## config.mk

```make
export PLATFORM = asap7
export DESIGN_NAME = div_unit_flat
export DESIGN_NICKNAME = d
export VERILOG_FILES = /design/src/rtl/div_unit_pkg.sv /design/src/rtl/div_unit_if.sv /design/src/rtl/div_unit_udiv_iter.sv /design/src/rtl/div_unit.sv /design/src/flat_wrapper.sv
export SDC_FILE = /design/constraint.sdc
export NUM_CORES = 1
export LEC_CHECK = 0
export ABC_AREA = 1
export ABC_CLOCK_PERIOD_IN_PS = 738
export BUFFER_PORTS_ARGS = -buffer_cell BUFx2_ASAP7_75t_R
export CAP_MARGIN = 15
export CORE_MARGIN = 1.5
export CORE_UTILIZATION = 40
export CORNER = BC
export DETAILED_ROUTE_END_ITERATION = 10
export HOLD_SLACK_MARGIN = 2.0
export PLACE_DENSITY = 0.62
export SYNTH_ARGS = -nofsm -noshare
export SYNTH_HDL_FRONTEND = slang
export SYNTH_HIERARCHICAL = 1
export SYNTH_MINIMUM_KEEP_SIZE = 0
export SYNTH_SLANG_ARGS = --single-unit
export TNS_END_PERCENT = 20
```

## constraint.sdc

```tcl
# times in ps, capacitances in fF
create_clock -name clk -period 738 [get_ports clk]
set_clock_uncertainty 5 [all_clocks]
set_input_delay 147.6 -clock clk [delete_from_list [all_inputs] [get_ports clk]]
set_output_delay 147.6 -clock clk [all_outputs]
set_load 5 [all_outputs]
```

## src/rtl/div_unit_pkg.sv

```systemverilog
// Shared types and constants for the RV64M divide unit.
// Holds the operation encoding, the control FSM states and the iteration count.
// Imported by the handshake interface, the iteration core and the top level.
package div_unit_pkg;

    localparam int DIV_XLEN  = 64;
    localparam int DIV_ITERS = DIV_XLEN;

    // Bit 1 selects remainder, bit 0 selects unsigned.
    typedef enum logic [1:0] {
        DIV  = 2'b00,
        DIVU = 2'b01,
        REM  = 2'b10,
        REMU = 2'b11
    } div_op_t;

    typedef enum logic [1:0] {
        IDLE = 2'b00,
        BUSY = 2'b01,
        FIX  = 2'b10,
        DONE = 2'b11
    } div_state_t;

endpackage

```

## src/rtl/div_unit_if.sv

```systemverilog
// Issue-side request and writeback-side result channels of the divide unit.
// Ports: in_valid/in_ready/op/is_word/src1/src2/flush in, out_valid/out_ready/result out.
// master = issue/writeback side, slave = div_unit.
interface div_unit_if
    import div_unit_pkg::*;
#(
    parameter int XLEN = DIV_XLEN
) ();

    logic            in_valid;
    logic            in_ready;
    div_op_t         op;
    logic            is_word;
    logic [XLEN-1:0] src1;
    logic [XLEN-1:0] src2;
    logic            flush;
    logic            out_valid;
    logic            out_ready;
    logic [XLEN-1:0] result;

    modport master (
        output in_valid, op, is_word, src1, src2, flush, out_ready,
        input  in_ready, out_valid, result
    );

    modport slave (
        input  in_valid, op, is_word, src1, src2, flush, out_ready,
        output in_ready, out_valid, result
    );

endinterface

```

## src/rtl/div_unit_udiv_iter.sv

```systemverilog
// Unsigned radix-2 restoring divider: one quotient bit per cycle over ITERS cycles.
// Ports: start loads a/b; busy while iterating; done pulses on the last iteration;
// quot/rem valid from the cycle after done until the next start; clear aborts.
module udiv_iter #(
    parameter int XLEN  = 64,
    parameter int ITERS = XLEN
) (
    input  logic            clk,
    input  logic            reset,
    input  logic            clear,
    input  logic            start,
    input  logic [XLEN-1:0] a,
    input  logic [XLEN-1:0] b,
    output logic            busy,
    output logic            done,
    output logic [XLEN-1:0] quot,
    output logic [XLEN-1:0] rem
);

    localparam int CW = $clog2(ITERS + 1);

    // Upper half: running remainder. Lower half: dividend bits shifting out,
    // quotient bits shifting in.
    logic [2*XLEN-1:0] part;
    logic [XLEN-1:0]   dvsr;
    logic [CW-1:0]     cnt;

    // Remainder shifted left with the next dividend bit; one extra bit because
    // rem < b means 2*rem+1 can exceed XLEN bits.
    logic [XLEN:0] trial;
    logic [XLEN:0] diff;

    assign trial = part[2*XLEN-1:XLEN-1];
    assign diff  = trial - {1'b0, dvsr};

    assign busy = (cnt != '0);
    assign done = busy && (cnt == CW'(1));
    assign quot = part[XLEN-1:0];
    assign rem  = part[2*XLEN-1:XLEN];

    always_ff @(posedge clk) begin
        if (reset || clear) begin
            part <= '0;
            dvsr <= '0;
            cnt  <= '0;
        end else if (start) begin
            part <= {{XLEN{1'b0}}, a};
            dvsr <= b;
            cnt  <= CW'(ITERS);
        end else if (busy) begin
            cnt <= cnt - CW'(1);
            if (!diff[XLEN]) begin
                part <= {diff[XLEN-1:0], part[XLEN-2:0], 1'b1};
            end else begin
                part <= {trial[XLEN-1:0], part[XLEN-2:0], 1'b0};
            end
        end
    end

endmodule

```

## src/rtl/div_unit.sv

```systemverilog
// RV64M DIV/DIVU/REM/REMU (+W) unit: operand prep, special cases, sign fix-up, W extension.
// Ports: clk, reset, io (slave): latency ITERS+2 cycles normal, 1 cycle for /0 and overflow.
// in_ready only in IDLE; result held in DONE until out_ready; flush aborts from any state.
module div_unit
    import div_unit_pkg::*;
#(
    parameter int XLEN  = DIV_XLEN,
    parameter int ITERS = DIV_ITERS
) (
    input  logic       clk,
    input  logic       reset,
    div_unit_if.slave  io
);

    localparam int HALF = XLEN / 2;

    function automatic logic [XLEN-1:0] wext(input logic [XLEN-1:0] v);
        return {{HALF{v[HALF-1]}}, v[HALF-1:0]};
    endfunction

    div_state_t state, state_nxt;

    logic            neg_q, neg_r, is_rem_q, is_word_q;
    logic [XLEN-1:0] result_q;

    logic            accept, is_signed, op_rem;
    logic [XLEN-1:0] a_op, b_op, ua, ub, most_neg;
    logic            sa, sb, div_zero, ovf, special;
    logic [XLEN-1:0] spec_sel, spec_res;
    logic            core_start, core_busy, core_done;
    logic [XLEN-1:0] uq, ur, q_fix, r_fix, fix_sel, fix_res;

    assign accept    = io.in_valid && io.in_ready && !io.flush;
    assign is_signed = !io.op[0];
    assign op_rem    = io.op[1];

    // W forms operate on the low half, extended according to signedness.
    assign a_op = !io.is_word ? io.src1 :
                  is_signed   ? wext(io.src1) : {{HALF{1'b0}}, io.src1[HALF-1:0]};
    assign b_op = !io.is_word ? io.src2 :
                  is_signed   ? wext(io.src2) : {{HALF{1'b0}}, io.src2[HALF-1:0]};

    assign sa = is_signed && a_op[XLEN-1];
    assign sb = is_signed && b_op[XLEN-1];
    assign ua = sa ? -a_op : a_op;
    assign ub = sb ? -b_op : b_op;

    // Most-negative value after W sign extension is 0xFFFF_FFFF_8000_0000.
    assign most_neg = io.is_word ? {{(HALF+1){1'b1}}, {(HALF-1){1'b0}}}
                                 : {1'b1, {(XLEN-1){1'b0}}};
    assign div_zero = (b_op == '0);
    assign ovf      = is_signed && (a_op == most_neg) && (b_op == '1);
    assign special  = div_zero || ovf;

    assign spec_sel = op_rem ? (div_zero ? a_op : '0)
                             : (div_zero ? '1   : a_op);
    assign spec_res = io.is_word ? wext(spec_sel) : spec_sel;

    assign core_start = accept && !special;

    udiv_iter #(.XLEN(XLEN), .ITERS(ITERS)) u_core (
        .clk   (clk),
        .reset (reset),
        .clear (io.flush),
        .start (core_start),
        .a     (ua),
        .b     (ub),
        .busy  (core_busy),
        .done  (core_done),
        .quot  (uq),
        .rem   (ur)
    );

    assign q_fix   = neg_q ? -uq : uq;
    assign r_fix   = neg_r ? -ur : ur;
    assign fix_sel = is_rem_q ? r_fix : q_fix;
    assign fix_res = is_word_q ? wext(fix_sel) : fix_sel;

    always_comb begin
        state_nxt = state;
        case (state)
            IDLE: if (accept) state_nxt = special ? DONE : BUSY;
            // !core_busy only guards against a core that never started.
            BUSY: if (core_done || !core_busy) state_nxt = FIX;
            FIX:  state_nxt = DONE;
            DONE: if (io.out_ready) state_nxt = IDLE;
            default: state_nxt = IDLE;
        endcase
        if (io.flush) state_nxt = IDLE;
    end

    always_ff @(posedge clk) begin
        if (reset) begin
            state     <= IDLE;
            neg_q     <= 1'b0;
            neg_r     <= 1'b0;
            is_rem_q  <= 1'b0;
            is_word_q <= 1'b0;
            result_q  <= '0;
        end else begin
            state <= state_nxt;
            if (accept) begin
                neg_q     <= sa ^ sb;
                neg_r     <= sa;
                is_rem_q  <= op_rem;
                is_word_q <= io.is_word;
                if (special) result_q <= spec_res;
            end
            if (state == FIX && !io.flush) result_q <= fix_res;
        end
    end

    assign io.in_ready  = (state == IDLE);
    assign io.out_valid = (state == DONE);
    assign io.result    = result_q;

endmodule

```

## src/flat_wrapper.sv

```systemverilog
// flat-port wrapper written by rule: the top's interface ports become plain ports
module div_unit_flat import div_unit_pkg::*;
#(
    parameter int XLEN  = DIV_XLEN,
    parameter int ITERS = DIV_ITERS
)
  (clk, reset, io_in_valid, io_op, io_is_word, io_src1, io_src2, io_flush, io_out_ready, io_in_ready, io_out_valid, io_result);
  div_unit_if #(.XLEN(XLEN)) io_i ();
  input  logic clk;
  input  logic reset;
  input wire logic [$bits(io_i.in_valid)-1:0] io_in_valid;
  input wire logic [$bits(io_i.op)-1:0] io_op;
  input wire logic [$bits(io_i.is_word)-1:0] io_is_word;
  input wire logic [$bits(io_i.src1)-1:0] io_src1;
  input wire logic [$bits(io_i.src2)-1:0] io_src2;
  input wire logic [$bits(io_i.flush)-1:0] io_flush;
  input wire logic [$bits(io_i.out_ready)-1:0] io_out_ready;
  output wire logic [$bits(io_i.in_ready)-1:0] io_in_ready;
  output wire logic [$bits(io_i.out_valid)-1:0] io_out_valid;
  output wire logic [$bits(io_i.result)-1:0] io_result;
  assign io_i.in_valid = io_in_valid;
  assign io_i.op = io_op;
  assign io_i.is_word = io_is_word;
  assign io_i.src1 = io_src1;
  assign io_i.src2 = io_src2;
  assign io_i.flush = io_flush;
  assign io_i.out_ready = io_out_ready;
  assign io_in_ready = io_i.in_ready;
  assign io_out_valid = io_i.out_valid;
  assign io_result = io_i.result;
  div_unit #(.XLEN(XLEN), .ITERS(ITERS)) u_core (.clk(clk), .reset(reset), .io(io_i));
endmodule
```

==> metrics.csv, run 1 <==
stage,metric,value,unit
run,max-cap viol count,0,
clocking,Post-CTS Resized,0,
drt,vias per inst,7.866,
synth,xor and xnor area share after synthesis,9.258,%
clocking,H-tree depth,1,
worst_setup_path,crit path cell chain,"BUFx2, INVx5, BUFx6f, OAI21x1, AND2x2, NAND2x1, NOR2x1, AOI21x1, NOR2x1, NAND2x1, OAI21x1, NOR2x1, BUFx3, NOR2x1, AO22x1, AO21x1, AND2x2",
clocking,TritonCTS clock tree,done,
floorplanning,Core ar.,1236,um2
floorplanning,Ports,202,
timing,Max Slew Vio Count,0,
grt,vias in the first global route,33890,
clocking,clock-pin slew on the worst setup and hold paths,14,ps
synth,sequential share of the synthesized area,15.80,%
worst_setup_path,Crit path max-delay family,simple AND/OR/NAND/NOR gates,
worst_hold_path,Worst Hold Class,reg2reg,
grt,grt total ovfl,0,
drt,routed len/inst,2.863,um
worst_setup_path,crit path max fanout,82,
final_layout,filler instances,6576,
worst_setup_path,"most used cell, CP",NOR2x1,
grt,GRT Util Overall,11.30,%
timing,count of final setup violators,0,
final_layout,share of layout cells above drive strength 1,22.41,%
worst_setup_path,CP Class,in2reg,
synth,cells after synthesis,4600,
worst_setup_path,Worst EP arrival,630,ps
worst_setup_path,CP max-delay cell,NOR2x1,
clocking,clock latency on the worst-skew pair,74,ps
power,peak supply drop,5.904,mV
worst_hold_path,hold path depth,1,
synth,syn_nets,4737,
timing,normalized max-slew margin,0.8884,%
drt,M3 wire length,6514,um
place,GPL Wtd Cong,0.6228,
floorplanning,initial core utilization,40.17,%
final_layout,nets,4783,
floorplanning,die area,1461,um2
clocking,CTS buffer count,19,
worst_setup_path,"Req. time, crit path",798,ps
synth,largest family of logic cells by synthesized area,simple AND/OR/NAND/NOR gates,
worst_setup_path,r2r setup slk,285,ps
floorplanning,Die Ht,38.23,um
worst_hold_path,hold_sp,u_core/u_core/cnt[0]$_SDFFE_PP0P_,
drt,length of routed M4 wiring,1544,um
final_layout,area grow syn2layout,3.865,%
synth,mapped cell area,496.4,um2
clocking,cts hold-fix bufs,0,
worst_setup_path,CP Capture Type,flip-flop,
worst_hold_path,Hold EP,u_core/u_core/cnt[0]$_SDFFE_PP0P_,
drt,Iter 0 DRT Violations,696,
synth,asr flop ratio synth,0,%
synth,Netlist cell types,46,
worst_setup_path,R2R depth,15,
drt,total number of vias,39214,
grt,first-pass GRT wire length,20710,um
timing,final cycle utilization of the critical path,77.24,%
clocking,CTS max path bufs,3,
timing,worst-margin pin slew,317.2,ps
timing,WHS,40.70,ps
final_layout,antenna diode count,0,
floorplanning,row cnt,130,
timing,Setup TNS Final,0,ps
synth,Adder-Cell Fraction of Synth Area,0.1997,%
floorplanning,die width,38.23,um
drt,WL M2,5951,um
synth,area share of and/or/nand/nor cells after synthesis,33.90,%
worst_setup_path,CP Buf/Inv Count,4,
grt,largest net degree at the start of global routing,139,
drt,# DRC,0,
synth,Yosys reg bits,269,
timing,FMAX,1754,MHz
power,PwrDens,10100,nW/um2
worst_setup_path,"slowest stage delay, CP",37,ps
clocking,CTS root buf,BUFx8,
drt,drt pass-1 iters,4,
clocking,clk sinks,269,
timing,Hold Fails Final Rpt,0,
drt,DRT Wirelength,14270,um
synth,Mean Syn Cell Area,0.1079,um2
synth,synth warn,34,
synth,Synth Flop Type,DFFHQNx1,
timing,min Tclk post-route,570.0,ps
worst_setup_path,Setup crit start kind,input port,
clocking,post-CTS setup buffers,0,
synth,compound-cell area share of the yosys netlist,31.95,%
place,HPWL Detailed,11690,um
place,Port-buffer cells,201,
run_status,status,finished clean,
worst_setup_path,reg2reg start,u_core/u_core/part[63]$_SDFFE_PP0P_,
power,Lkg Pwr,350.0,nW
timing,RSZ-0062 raised after global routing,no,
drt,antenna-violating nets left,0,
worst_setup_path,reg2reg end,u_core/u_core/part[79]$_SDFFE_PP0P_,
-- where the power goes --
part           internal [mW]  switching (mW)
registers              0.625          0.0603
clock network          0.308           0.239
logic                   1.41            2.56
-- cell type report --
class | count | area (um2) | area share [%]
multi-input cells | 3531 | 374.0 | 72.55
flip-flops and latches | 269 | 78.46 | 15.22
inverters | 589 | 26.20 | 5.082
repair buffers | 236 | 18.41 | 3.572
well taps | 326 | 9.506 | 1.844
clock buffers | 26 | 7.698 | 1.493
clock inverters | 8 | 1.254 | 0.2432
-- synthesized netlist by cell type, types with 12 or more instances --
master	count	area, um2
AOI21x1	521	60.77
NOR2x1	542	47.41
AO221x1	12	1.750
NOR2x2	18	2.624
NOR3x1	24	3.849
AND3x1	112	9.798
NAND2x2	28	4.082
OA211x2	52	6.065
NAND3x1	69	11.07
AND2x2	201	17.58
DFFHQNx1	269	78.44
INVx2	17	0.9914
NAND2x1	727	63.60
OA21x2	130	13.27
OAI21x1	350	40.82
INVx1	569	24.89
BUFx2	158	11.52
BUFx3	25	2.187
XNOR2x2	85	13.63
AO21x1	308	26.94
AO22x1	57	7.480
OR2x2	26	2.274
OR4x1	26	2.654
BUFx6f	16	2.333
XOR2x2	195	31.27
-- registers in the layout, summed over array words and instances, names as in the netlist --
signal and count:
u_core/u_core/dvsr 64, u_core/is_rem_q 1, u_core/io.result 64, u_core/is_word_q 1, u_core/neg_r 1, u_core/u_core/part 128, u_core/neg_q 1, u_core/state 2
u_core/u_core/cnt 7
-- stage by stage --
step	std cells	utilization (%)	power, mW	setup slack (ps)	area (um2)
finish	4985	41.72	5.205	168.0	515.6
global route	4985	41.72	5.367	182.4	515.6
CTS	4984	41.69	5.163	226.8	515.2
detailed placement	4950	40.97	4.623	145.0	506.3
global placement	4950	40.97	4.614	146.6	506.3
floorplan	4600	-	4.211	301.9	496.4
-- routing by layer --
layer,vias to the layer above,GRT usage [%],share of wire (%)
M6,0,0,0.014
M7,-,0,0
M3,2171,21.58,46
M1,14982,-,-
M4,145,3.416,11
M5,2,1.326,1.8
M2,21914,28.60,42
-- worst max-delay path by stage --
stage	from	endpoint	slack, ps	cells past startpoint
floorplan	io_src2[1]	u_core/u_core/part[86]$_SDFFE_PP0P_	302	14
global placement	io_is_word	u_core/u_core/part[8]$_SDFFE_PP0P_	147	17
detailed placement	io_is_word	u_core/u_core/part[13]$_SDFFE_PP0P_	145	17
CTS	io_is_word	u_core/u_core/part[9]$_SDFFE_PP0P_	227	17
global route	io_is_word	u_core/u_core/part[1]$_SDFFE_PP0P_	182	17
finish	io_is_word	u_core/u_core/part[1]$_SDFFE_PP0P_	168	17
-- cells in the final DEF, fill, tap and decap left out, types with 5 or more instances in the layout --
cell and instances:
AND2x2 201, AND3x1 110, AND4x1 11, AND5x1 5, AO21x1 308, AO221x1 12, AO22x1 57, AOI21x1 521
BUFx12 5, BUFx16f 17, BUFx2 201, BUFx3 26, BUFx6f 8, DFFHQNx1 268, INVx1 567, INVx2 17
INVx3 5, MAJx2 6, NAND2x1 727, NAND2x2 28, NAND3x1 69, NOR2x1 540, NOR2x2 20, NOR3x1 24
OA211x2 52, OA21x2 130, OAI21x1 350, OR2x2 26, OR4x1 26, XNOR2x1 6, XNOR2x2 85, XOR2x2 195
-- kinds of logic after synthesis --
| kind of cell | count (synthesis) |
|---|---|
| buf+inv | 800 |
| fa+ha+maj | 7 |
| flops | 269 |
| simple gates | 1799 |
| compound gates | 1439 |
| xor+xnor | 286 |
Note: power is estimated with default switching activity, not from simulation.
==> inputs of run 2 (changes only) <==
--- a/config.mk
+++ b/config.mk
@@ -6,7 +6,7 @@
 export NUM_CORES = 1
 export LEC_CHECK = 0
 export ABC_AREA = 1
-export ABC_CLOCK_PERIOD_IN_PS = 738
+export ABC_CLOCK_PERIOD_IN_PS = 520
 export BUFFER_PORTS_ARGS = -buffer_cell BUFx2_ASAP7_75t_R
 export CAP_MARGIN = 15
 export CORE_MARGIN = 1.5
@@ -14,7 +14,7 @@
 export CORNER = BC
 export DETAILED_ROUTE_END_ITERATION = 10
 export HOLD_SLACK_MARGIN = 2.0
-export PLACE_DENSITY = 0.62
+export PLACE_DENSITY = 0.64
 export SYNTH_ARGS = -nofsm -noshare
 export SYNTH_HDL_FRONTEND = slang
 export SYNTH_HIERARCHICAL = 1
==> constraint.sdc (replaced) <==
# times in ps, capacitances in fF
create_clock -name clk -period 520 [get_ports clk]
set_clock_uncertainty 5 [all_clocks]
set_input_delay 104 -clock clk [delete_from_list [all_inputs] [get_ports clk]]
set_output_delay 104 -clock clk [all_outputs]
set_load 5 [all_outputs]
==> metrics.csv, run 2 (synthesis gave the netlist of run 1 again) <==
stage,metric,value,unit,change
run_status,status,finished clean,,
grt,grt total ovfl,0,,unchanged
grt,GRT Util Overall,11.20,%,-0.10 points
drt,total number of vias,39371,,+0.40%
worst_hold_path,Hold EP,u_core/u_core/cnt[0]$_SDFFE_PP0P_,,
timing,FMAX,2265,MHz,
power,Lkg Pwr,352.5,nW,+0.73%
worst_setup_path,crit path max fanout,64,,-22%
power,peak supply drop,8.730,mV,+48%
timing,count of final setup violators,0,,unchanged
clocking,clock-pin slew on the worst setup and hold paths,14,ps,about the same
floorplanning,die width,38.23,um,unchanged
worst_setup_path,CP max-delay cell,NOR2x1,,
worst_setup_path,crit path cell chain,"BUFx2, BUFx3, NOR2x1, NAND2x1, NOR2x1, NAND2x1, NOR2x1, AOI21x1, NOR2x1, NAND2x1, OAI21x1, NOR2x1, INVx3, AND2x2, INVx1, BUFx6f, AO21x1, AOI21x1",,
worst_setup_path,R2R depth,15,,unchanged
power,sequential power share,13.2,%,about the same
floorplanning,Core ar.,1236,um2,unchanged
final_layout,area grow syn2layout,4.253,%,
power,Switching Fraction,55.34,%,+0.45 points
grt,largest net degree at the start of global routing,138,,-0.72%
drt,routed len/inst,2.841,um,-0.76%
drt,DRT Wirelength,14220,um,-0.34%
floorplanning,initial core utilization,40.17,%,unchanged
timing,RSZ-0062 raised after global routing,no,,
power,clock network power share,9.9,%,-0.6 points
final_layout,antenna diode count,0,,unchanged
clocking,CTS root buf,BUFx8,,
timing,Hold Fails Final Rpt,0,,unchanged
worst_setup_path,"slowest stage delay, CP",41,ps,+3 ps
worst_hold_path,Worst Hold Class,reg2reg,,
clocking,CTS buffer count,18,,-1
floorplanning,row cnt,130,,unchanged
worst_setup_path,Setup crit start kind,input port,,
final_layout,largest reg by FF count,u_core/u_core/part,,
grt,vias in the first global route,33250,,-1.9%
final_layout,nets,4805,,+0.46%
drt,Iter 0 DRT Violations,666,,-4.3%
floorplanning,die area,1461,um2,unchanged
power,combinational share of power,76.9,%,+0.6 points
power,Int Power,3.277,mW,+40%
timing,Max Slew Vio Count,0,,unchanged
worst_setup_path,"Req. time, crit path",578,ps,-219 ps
worst_hold_path,hold path depth,1,,unchanged
final_layout,"leading cell types in the layout, fill and taps excluded","727 x NAND2x1, 567 x INVx1, 540 x NOR2x1, 521 x AOI21x1, 350 x OAI21x1",,
worst_hold_path,hold_sp,u_core/u_core/cnt[0]$_SDFFE_PP0P_,,
final_layout,"most common cell after layout, fill and taps aside",NAND2x1,,
power,PwrDens,14180,nW/um2,+40%
floorplanning,Die Ht,38.23,um,unchanged
drt,# DRC,0,,unchanged
clocking,cts hold-fix bufs,0,,unchanged
worst_setup_path,Worst EP arrival,500,ps,-130 ps
worst_setup_path,CP Buf/Inv Count,5,,+1
final_layout,max reg flops,128,,unchanged
place,HPWL Detailed,11760,um,+0.54%
clocking,TritonCTS clock tree,done,,
place,GPL Wtd Cong,0.6279,,+0.82%
worst_setup_path,reg2reg end,u_core/u_core/part[84]$_SDFFE_PP0P_,,
worst_setup_path,CP Class,in2reg,,
worst_setup_path,"most used cell, CP",NOR2x1,,
clocking,Post-CTS Resized,0,,unchanged
clocking,CTS max path bufs,3,,unchanged
floorplanning,Ports,202,,unchanged
final_layout,share of layout cells above drive strength 1,22.76,%,+0.35 points
drt,antenna-violating nets left,0,,unchanged
run,max-cap viol count,0,,unchanged
grt,first-pass GRT wire length,20470,um,-1.2%
timing,normalized max-slew margin,5.156,%,+4.3 points
power,Net Switching,4.061,mW,+42%
drt,drt pass-1 iters,4,,unchanged
final_layout,filler instances,6596,,+0.30%
timing,final cycle utilization of the critical path,84.92,%,
clocking,H-tree depth,1,,unchanged
timing,min Tclk post-route,441.6,ps,
timing,worst-margin pin slew,303.5,ps,-13.66 ps
clocking,clock latency on the worst-skew pair,74,ps,about the same
timing,Setup TNS Final,0,ps,unchanged
drt,vias per inst,7.865,,about the same
worst_setup_path,r2r setup slk,106,ps,-179 ps
clocking,clk sinks,269,,unchanged
place,Port-buffer cells,201,,unchanged
timing,WHS,41.21,ps,+0.5072 ps
worst_setup_path,reg2reg start,u_core/u_core/part[63]$_SDFFE_PP0P_,,
worst_setup_path,CP Capture Type,flip-flop,,
clocking,post-CTS setup buffers,0,,unchanged
worst_setup_path,Crit path max-delay family,simple AND/OR/NAND/NOR gates,,
-- run 2: cell count changes in the layout (fill, tap and decap cells not counted), sizes merged --
| cell | delta |
|---|---|
| INV | -1 |
| BUF | +22 |
-- run 2: worst max-delay path by stage --
| stage | slack (ps) | cells past startpoint | endpoint | from |
|---|---|---|---|---|
| 2_1_floorplan | 128 | 14 | u_core/u_core/part[86]$_SDFFE_PP0P_ | io_src2[1] |
| 3_3_place_gp | 46 | 18 | u_core/u_core/part[77]$_SDFFE_PP0P_ | io_is_word |
| 3_5_place_dp | 43 | 18 | u_core/u_core/part[76]$_SDFFE_PP0P_ | io_is_word |
| 4_1_cts | 115 | 15 | u_core/io.result[11]$_SDFFE_PP0P_ | io_is_word |
| 5_1_grt | 77 | 18 | u_core/u_core/part[84]$_SDFFE_PP0P_ | io_is_word |
| 6_report | 78 | 18 | u_core/u_core/part[79]$_SDFFE_PP0P_ | io_is_word |
-- run 2: worst register-to-register path: cells and delay by family (launching register included) --
kind,cells,stage delay [ps]
DFF,1,54
adders and majority gates,1,35
buffers and inverters,3,92
and+or+nand+nor,5,140
AOI/OAI and AO/OA,6,84
-- run 2: stage by stage --
step	area (um2)	total power, mW	setup slack [ps]	util, %	std cells
floorplan	496.4	5.977	127.5	-	4600
global placement	509.3	6.542	45.65	41.21	4974
global route	517.5	7.566	76.93	41.87	5006
detailed placement	509.3	6.556	43.43	41.21	4974
finish	517.5	7.339	78.43	41.87	5006
CTS	517.5	7.274	114.6	41.87	5006
-- run 2: final cells by class --
cell class,count,area (um2),area share (%)
flip-flops and latches,269,78.46,15.16
multi-input cells,3531,374.0,72.28
repair buffers,259,21.13,4.082
well taps,326,9.506,1.837
inverters,589,26.20,5.063
clock inverters,7,1.181,0.2282
clock buffers,25,6.984,1.350
-- run 2: power by group through the flow --
stage | Sequential [mW] | Combinational, mW | Clock (mW)
2_1_floorplan | 0.976 | 5.00 | 0
3_3_place_gp | 0.994 | 5.55 | 0
3_5_place_dp | 0.994 | 5.56 | 0
4_1_cts | 0.969 | 5.58 | 0.730
5_1_grt | 0.972 | 5.84 | 0.753
6_report | 0.969 | 5.65 | 0.724
-- run 2: layer usage --
layer  wire length, um  track usage, %  vias to the layer above
M2                5807           28.54                    21810
M5                 155          0.7982                        0
M1                   -               -                    15026
M6                   0               0                        0
M4                1811           3.779                      152
M7                   0               0                        -
M3                6448           21.31                     2383
==> inputs of run 3 (changes only) <==
--- a/config.mk
+++ b/config.mk
@@ -5,8 +5,8 @@
 export SDC_FILE = /design/constraint.sdc
 export NUM_CORES = 1
 export LEC_CHECK = 0
-export ABC_AREA = 1
-export ABC_CLOCK_PERIOD_IN_PS = 520
+export ABC_AREA = 0
+export ABC_CLOCK_PERIOD_IN_PS = 350
 export BUFFER_PORTS_ARGS = -buffer_cell BUFx2_ASAP7_75t_R
 export CAP_MARGIN = 15
 export CORE_MARGIN = 1.5
@@ -14,7 +14,7 @@
 export CORNER = BC
 export DETAILED_ROUTE_END_ITERATION = 10
 export HOLD_SLACK_MARGIN = 2.0
-export PLACE_DENSITY = 0.64
+export PLACE_DENSITY = 0.65
 export SYNTH_ARGS = -nofsm -noshare
 export SYNTH_HDL_FRONTEND = slang
 export SYNTH_HIERARCHICAL = 1
==> constraint.sdc (replaced) <==
# times in ps, capacitances in fF
create_clock -name clk -period 350 [get_ports clk]
set_clock_uncertainty 5 [all_clocks]
set_input_delay 70 -clock clk [delete_from_list [all_inputs] [get_ports clk]]
set_output_delay 70 -clock clk [all_outputs]
set_load 5 [all_outputs]
==> metrics.csv, run 3 <==
stage,metric,value,unit,change
clocking,H-tree depth,1,,unchanged
synth,mapped cell area,412.5,um2,-17%
final_layout,"most common cell after layout, fill and taps aside",BUFx3,,
place,DP Worst Slack,-29.94,ps,-73.37 ps
floorplanning,Core ar.,1022,um2,-17%
run_status,failing checks,setup timing,,
power,PwrDens,29980,nW/um2,+110%
place,HPWL Detailed,11020,um,-6.2%
worst_setup_path,WP depth,15,,-3
synth,Yosys top cell area share,19.02,%,+3.2 points
worst_setup_path,"most used cell, CP",OA211x2,,
drt,routed len/inst,3.160,um,+11%
clocking,CTS buffer count,17,,-1
run,max-cap viol count,0,,unchanged
clocking,clock latency on the worst-skew pair,70,ps,-4 ps
synth,commonest cells in the netlist,"407 x AO21x1, 287 x AND2x2, 269 x DFFHQNx1",,
final_layout,design area,470.7,um2,-9.0%
synth,synth top area cells,"DFFHQNx1 19%, XNOR2x2 10%, AO21x1 8.6%",,
timing,worst-margin pin slew,228.7,ps,-74.76 ps
timing,final cycle utilization of the critical path,102.1,%,
worst_setup_path,"Req. time, crit path",396,ps,-182 ps
worst_setup_path,"slowest stage delay, CP",46,ps,+5 ps
grt,first-pass GRT wire length,19370,um,-5.4%
place,dpl cells,4283,,-14%
timing,Max Slew Vio Count,0,,unchanged
synth,Synth area leader,DFFHQNx1,,
clocking,TritonCTS clock tree,done,,
grt,vias in the first global route,31683,,-4.7%
worst_setup_path,r2r setup slk,-7,ps,-114 ps
worst_setup_path,reg2reg end,u_core/u_core/part[125]$_SDFFE_PP0P_,,
synth,most common cell in the netlist,AO21x1,,
worst_setup_path,crit path cell chain,"INVx1, FAx1, MAJx2, OA211x2, OA211x2, OAI21x1, AO21x2, AO21x2, BUFx6f, AOI21x1, BUFx3, BUFx6f, OR3x1, OA211x2, AOI211x1",,
timing,Setup TNS Final,-70.09,ps,-70.09 ps
final_layout,nets,4156,,-14%
worst_hold_path,hold_sp,io_out_ready,,
worst_setup_path,Crit path max-delay family,compound AO/OA/AOI/OAI gates,,
drt,antenna-violating nets left,0,,unchanged
synth,Synth Flop Type,DFFHQNx1,,
timing,normalized max-slew margin,28.52,%,+23 points
power,Tot Pwr,14.11,mW,+92%
final_layout,filler instances,5430,,-18%
grt,largest net degree at the start of global routing,130,,-5.8%
floorplanning,Ports,202,,unchanged
worst_hold_path,Worst Hold Class,in2reg,,
floorplanning,row cnt,118,,-9.2%
worst_setup_path,CP Capture Type,flip-flop,,
floorplanning,die area,1233,um2,-16%
synth,asr flop ratio synth,0,%,unchanged
final_layout,antenna diode count,0,,unchanged
floorplanning,die width,35.11,um,-8.1%
worst_hold_path,hold path depth,3,,+2
final_layout,share of layout cells above drive strength 1,50.91,%,+28 points
timing,final worst slack,-7.390,ps,-85.82 ps
timing,Hold Fails Final Rpt,0,,unchanged
timing,count of final setup violators,20,,+20
final_layout,area grow syn2layout,14.10,%,
drt,vias per inst,8.673,,+10%
worst_setup_path,CP Class,reg2reg,,
floorplanning,Die Ht,35.11,um,-8.1%
synth,Netlist cell types,52,,+13%
worst_setup_path,crit path max fanout,6,,-91%
floorplanning,initial core utilization,40.37,%,+0.20 points
worst_setup_path,CP Buf/Inv Count,4,,-1
drt,drt pass-1 iters,7,,+3
final_layout,max reg flops,128,,unchanged
drt,# DRC,0,,unchanged
place,Port-buffer cells,201,,unchanged
synth,Yosys reg bits,269,,unchanged
clocking,cts hold-fix bufs,0,,unchanged
clocking,CTS max path bufs,3,,unchanged
clocking,clk sinks,269,,unchanged
synth,synth warn,34,,unchanged
worst_setup_path,CP max-delay cell,DFFHQNx1,,
synth,sequential share of the synthesized area,19.02,%,+3.2 points
worst_setup_path,R2R depth,15,,unchanged
final_layout,"non-filler cells, final",4325,,-14%
clocking,CTS root buf,BUFx8,,
drt,DRT Wirelength,13670,um,-3.9%
final_layout,"leading cell types in the layout, fill and taps excluded","414 x BUFx3, 405 x AO21x1, 285 x AND2x2, 268 x DFFHQNx1",,
place,Area after DPL,461.0,um2,-9.5%
synth,syn_nets,3704,,-22%
drt,total number of vias,37512,,-4.7%
worst_hold_path,Hold EP,u_core/state[1]$_SDFFE_PP0P_,,
synth,cells after synthesis,3567,,-22%
grt,GRT Util Overall,12.61,%,+1.4 points
final_layout,Finished Core Util,46.06,%,+4.2 points
final_layout,largest reg by FF count,u_core/u_core/part,,
worst_setup_path,Setup crit start kind,flip-flop,,
timing,min Tclk post-route,357.4,ps,
worst_setup_path,Worst EP arrival,404,ps,-96 ps
power,peak supply drop,14.82,mV,+70%
timing,RSZ-0062 raised after global routing,yes,,
worst_setup_path,reg2reg start,u_core/u_core/dvsr[1]$_SDFFE_PP0P_,,
drt,Iter 0 DRT Violations,927,,+39%
grt,grt total ovfl,0,,unchanged
power,Lkg Pwr,375.9,nW,+6.6%
timing,FMAX,2798,MHz,
synth,Mean Syn Cell Area,0.1156,um2,+7.2%
run_status,status,"complete, but fails checks",,
clocking,clock-pin slew on the worst setup and hold paths,16,ps,+2 ps
timing,WHS,20.88,ps,-20.33 ps
place,GPL Wtd Cong,0.6368,,+1.4%
## run 3: changes by cell type after synthesis, sizes merged, moves of 170 or more
cell,delta
NOR2,-492
OA211,+178
NAND2,-541
XNOR2,+170
OR3,+177
AOI21,-480
INV,-322
OAI21,-301
## run 3: final cells by class
| class | instances | area, um2 | area share (%) |
|---|---|---|---|
| clock buffers | 24 | 6.823 | 1.450 |
| repair buffers | 669 | 58.79 | 12.49 |
| flip-flops and latches | 269 | 78.46 | 16.67 |
| multi-input cells | 2795 | 305.0 | 64.81 |
| inverters | 267 | 11.96 | 2.540 |
| clock inverters | 5 | 0.9914 | 0.2106 |
| well taps | 296 | 8.631 | 1.834 |
## run 3: worst max path at each step
stage / slack [ps] / endpoint / startpoint
after floorplan: -50 / u_core/u_core/part[115]$_SDFFE_PP0P_ / io_src2[1]
after detailed placement: -30 / u_core/u_core/dvsr[59]$_SDFFE_PP0P_ / io_src2[2]
after CTS: -10 / u_core/u_core/part[125]$_SDFFE_PP0P_ / u_core/u_core/dvsr[0]$_SDFFE_PP0P_
after global placement: -28 / u_core/u_core/dvsr[59]$_SDFFE_PP0P_ / io_src2[1]
after global routing: -18 / u_core/u_core/part[125]$_SDFFE_PP0P_ / u_core/u_core/dvsr[0]$_SDFFE_PP0P_
final: -7 / u_core/u_core/part[125]$_SDFFE_PP0P_ / u_core/u_core/dvsr[1]$_SDFFE_PP0P_
## run 3: timing repair
| action | CTS | global route |
|---|---|---|
| gates resized for setup | 12 | 3 |
| hold endpoints to repair | 0 | 0 |
| cloned | 2 | 0 |
| pin swaps | 15 | 9 |
| endpoints found under the setup margin | 58 | 64 |
| setup buffers | 9 | 2 |
## run 3: report_power, final
part	total (mW)	switching (mW)	internal (mW)
Clock	1.04	0.473	0.565
Sequential	1.58	0.131	1.45
Combinational	11.5	5.29	6.20
Total	14.1	5.90	8.22
## run 3: kinds of logic (layout without fill, tap and decap cells)
group / count (synthesis) / in the layout / share of synthesized area, %
AND/OR/NAND/NOR: 1221 / 1221 / 27.35
buffers and inverters: 503 / 965 / 7.147
AO/OA/AOI/OAI: 1173 / 1173 / 31.09
adder cells (fa/ha/maj): 33 / 33 / 1.067
XOR/XNOR: 368 / 368 / 14.33
flip-flops: 269 / 269 / 19.02
## run 3: worst register-to-register path: stages, from the launching register on
cell and delay, ps:
DFFHQNx1 46, INVx1 20, FAx1 24, MAJx2 26, OA211x2 24, OA211x2 25, OAI21x1 12, AO21x2 19
AO21x2 20, BUFx6f 13, AOI21x1 16, BUFx3 20, BUFx6f 15, OR3x1 20, OA211x2 26, AOI211x1 10
## run 3: layer usage
| layer | share of wire, % | GRT usage (%) | routed length, um | vias up |
|---|---|---|---|---|
| M3 | 49 | 26.63 | 6760 | 2899 |
| M6 | 0.0073 | 0.009909 | 1 | 2 |
| M4 | 12 | 3.115 | 1657 | 316 |
| M7 | 0.022 | 0.02703 | 3 | - |
| M5 | 3.2 | 2.490 | 431 | 2 |
| M2 | 35 | 28.65 | 4813 | 20615 |
| M1 | - | - | - | 13678 |
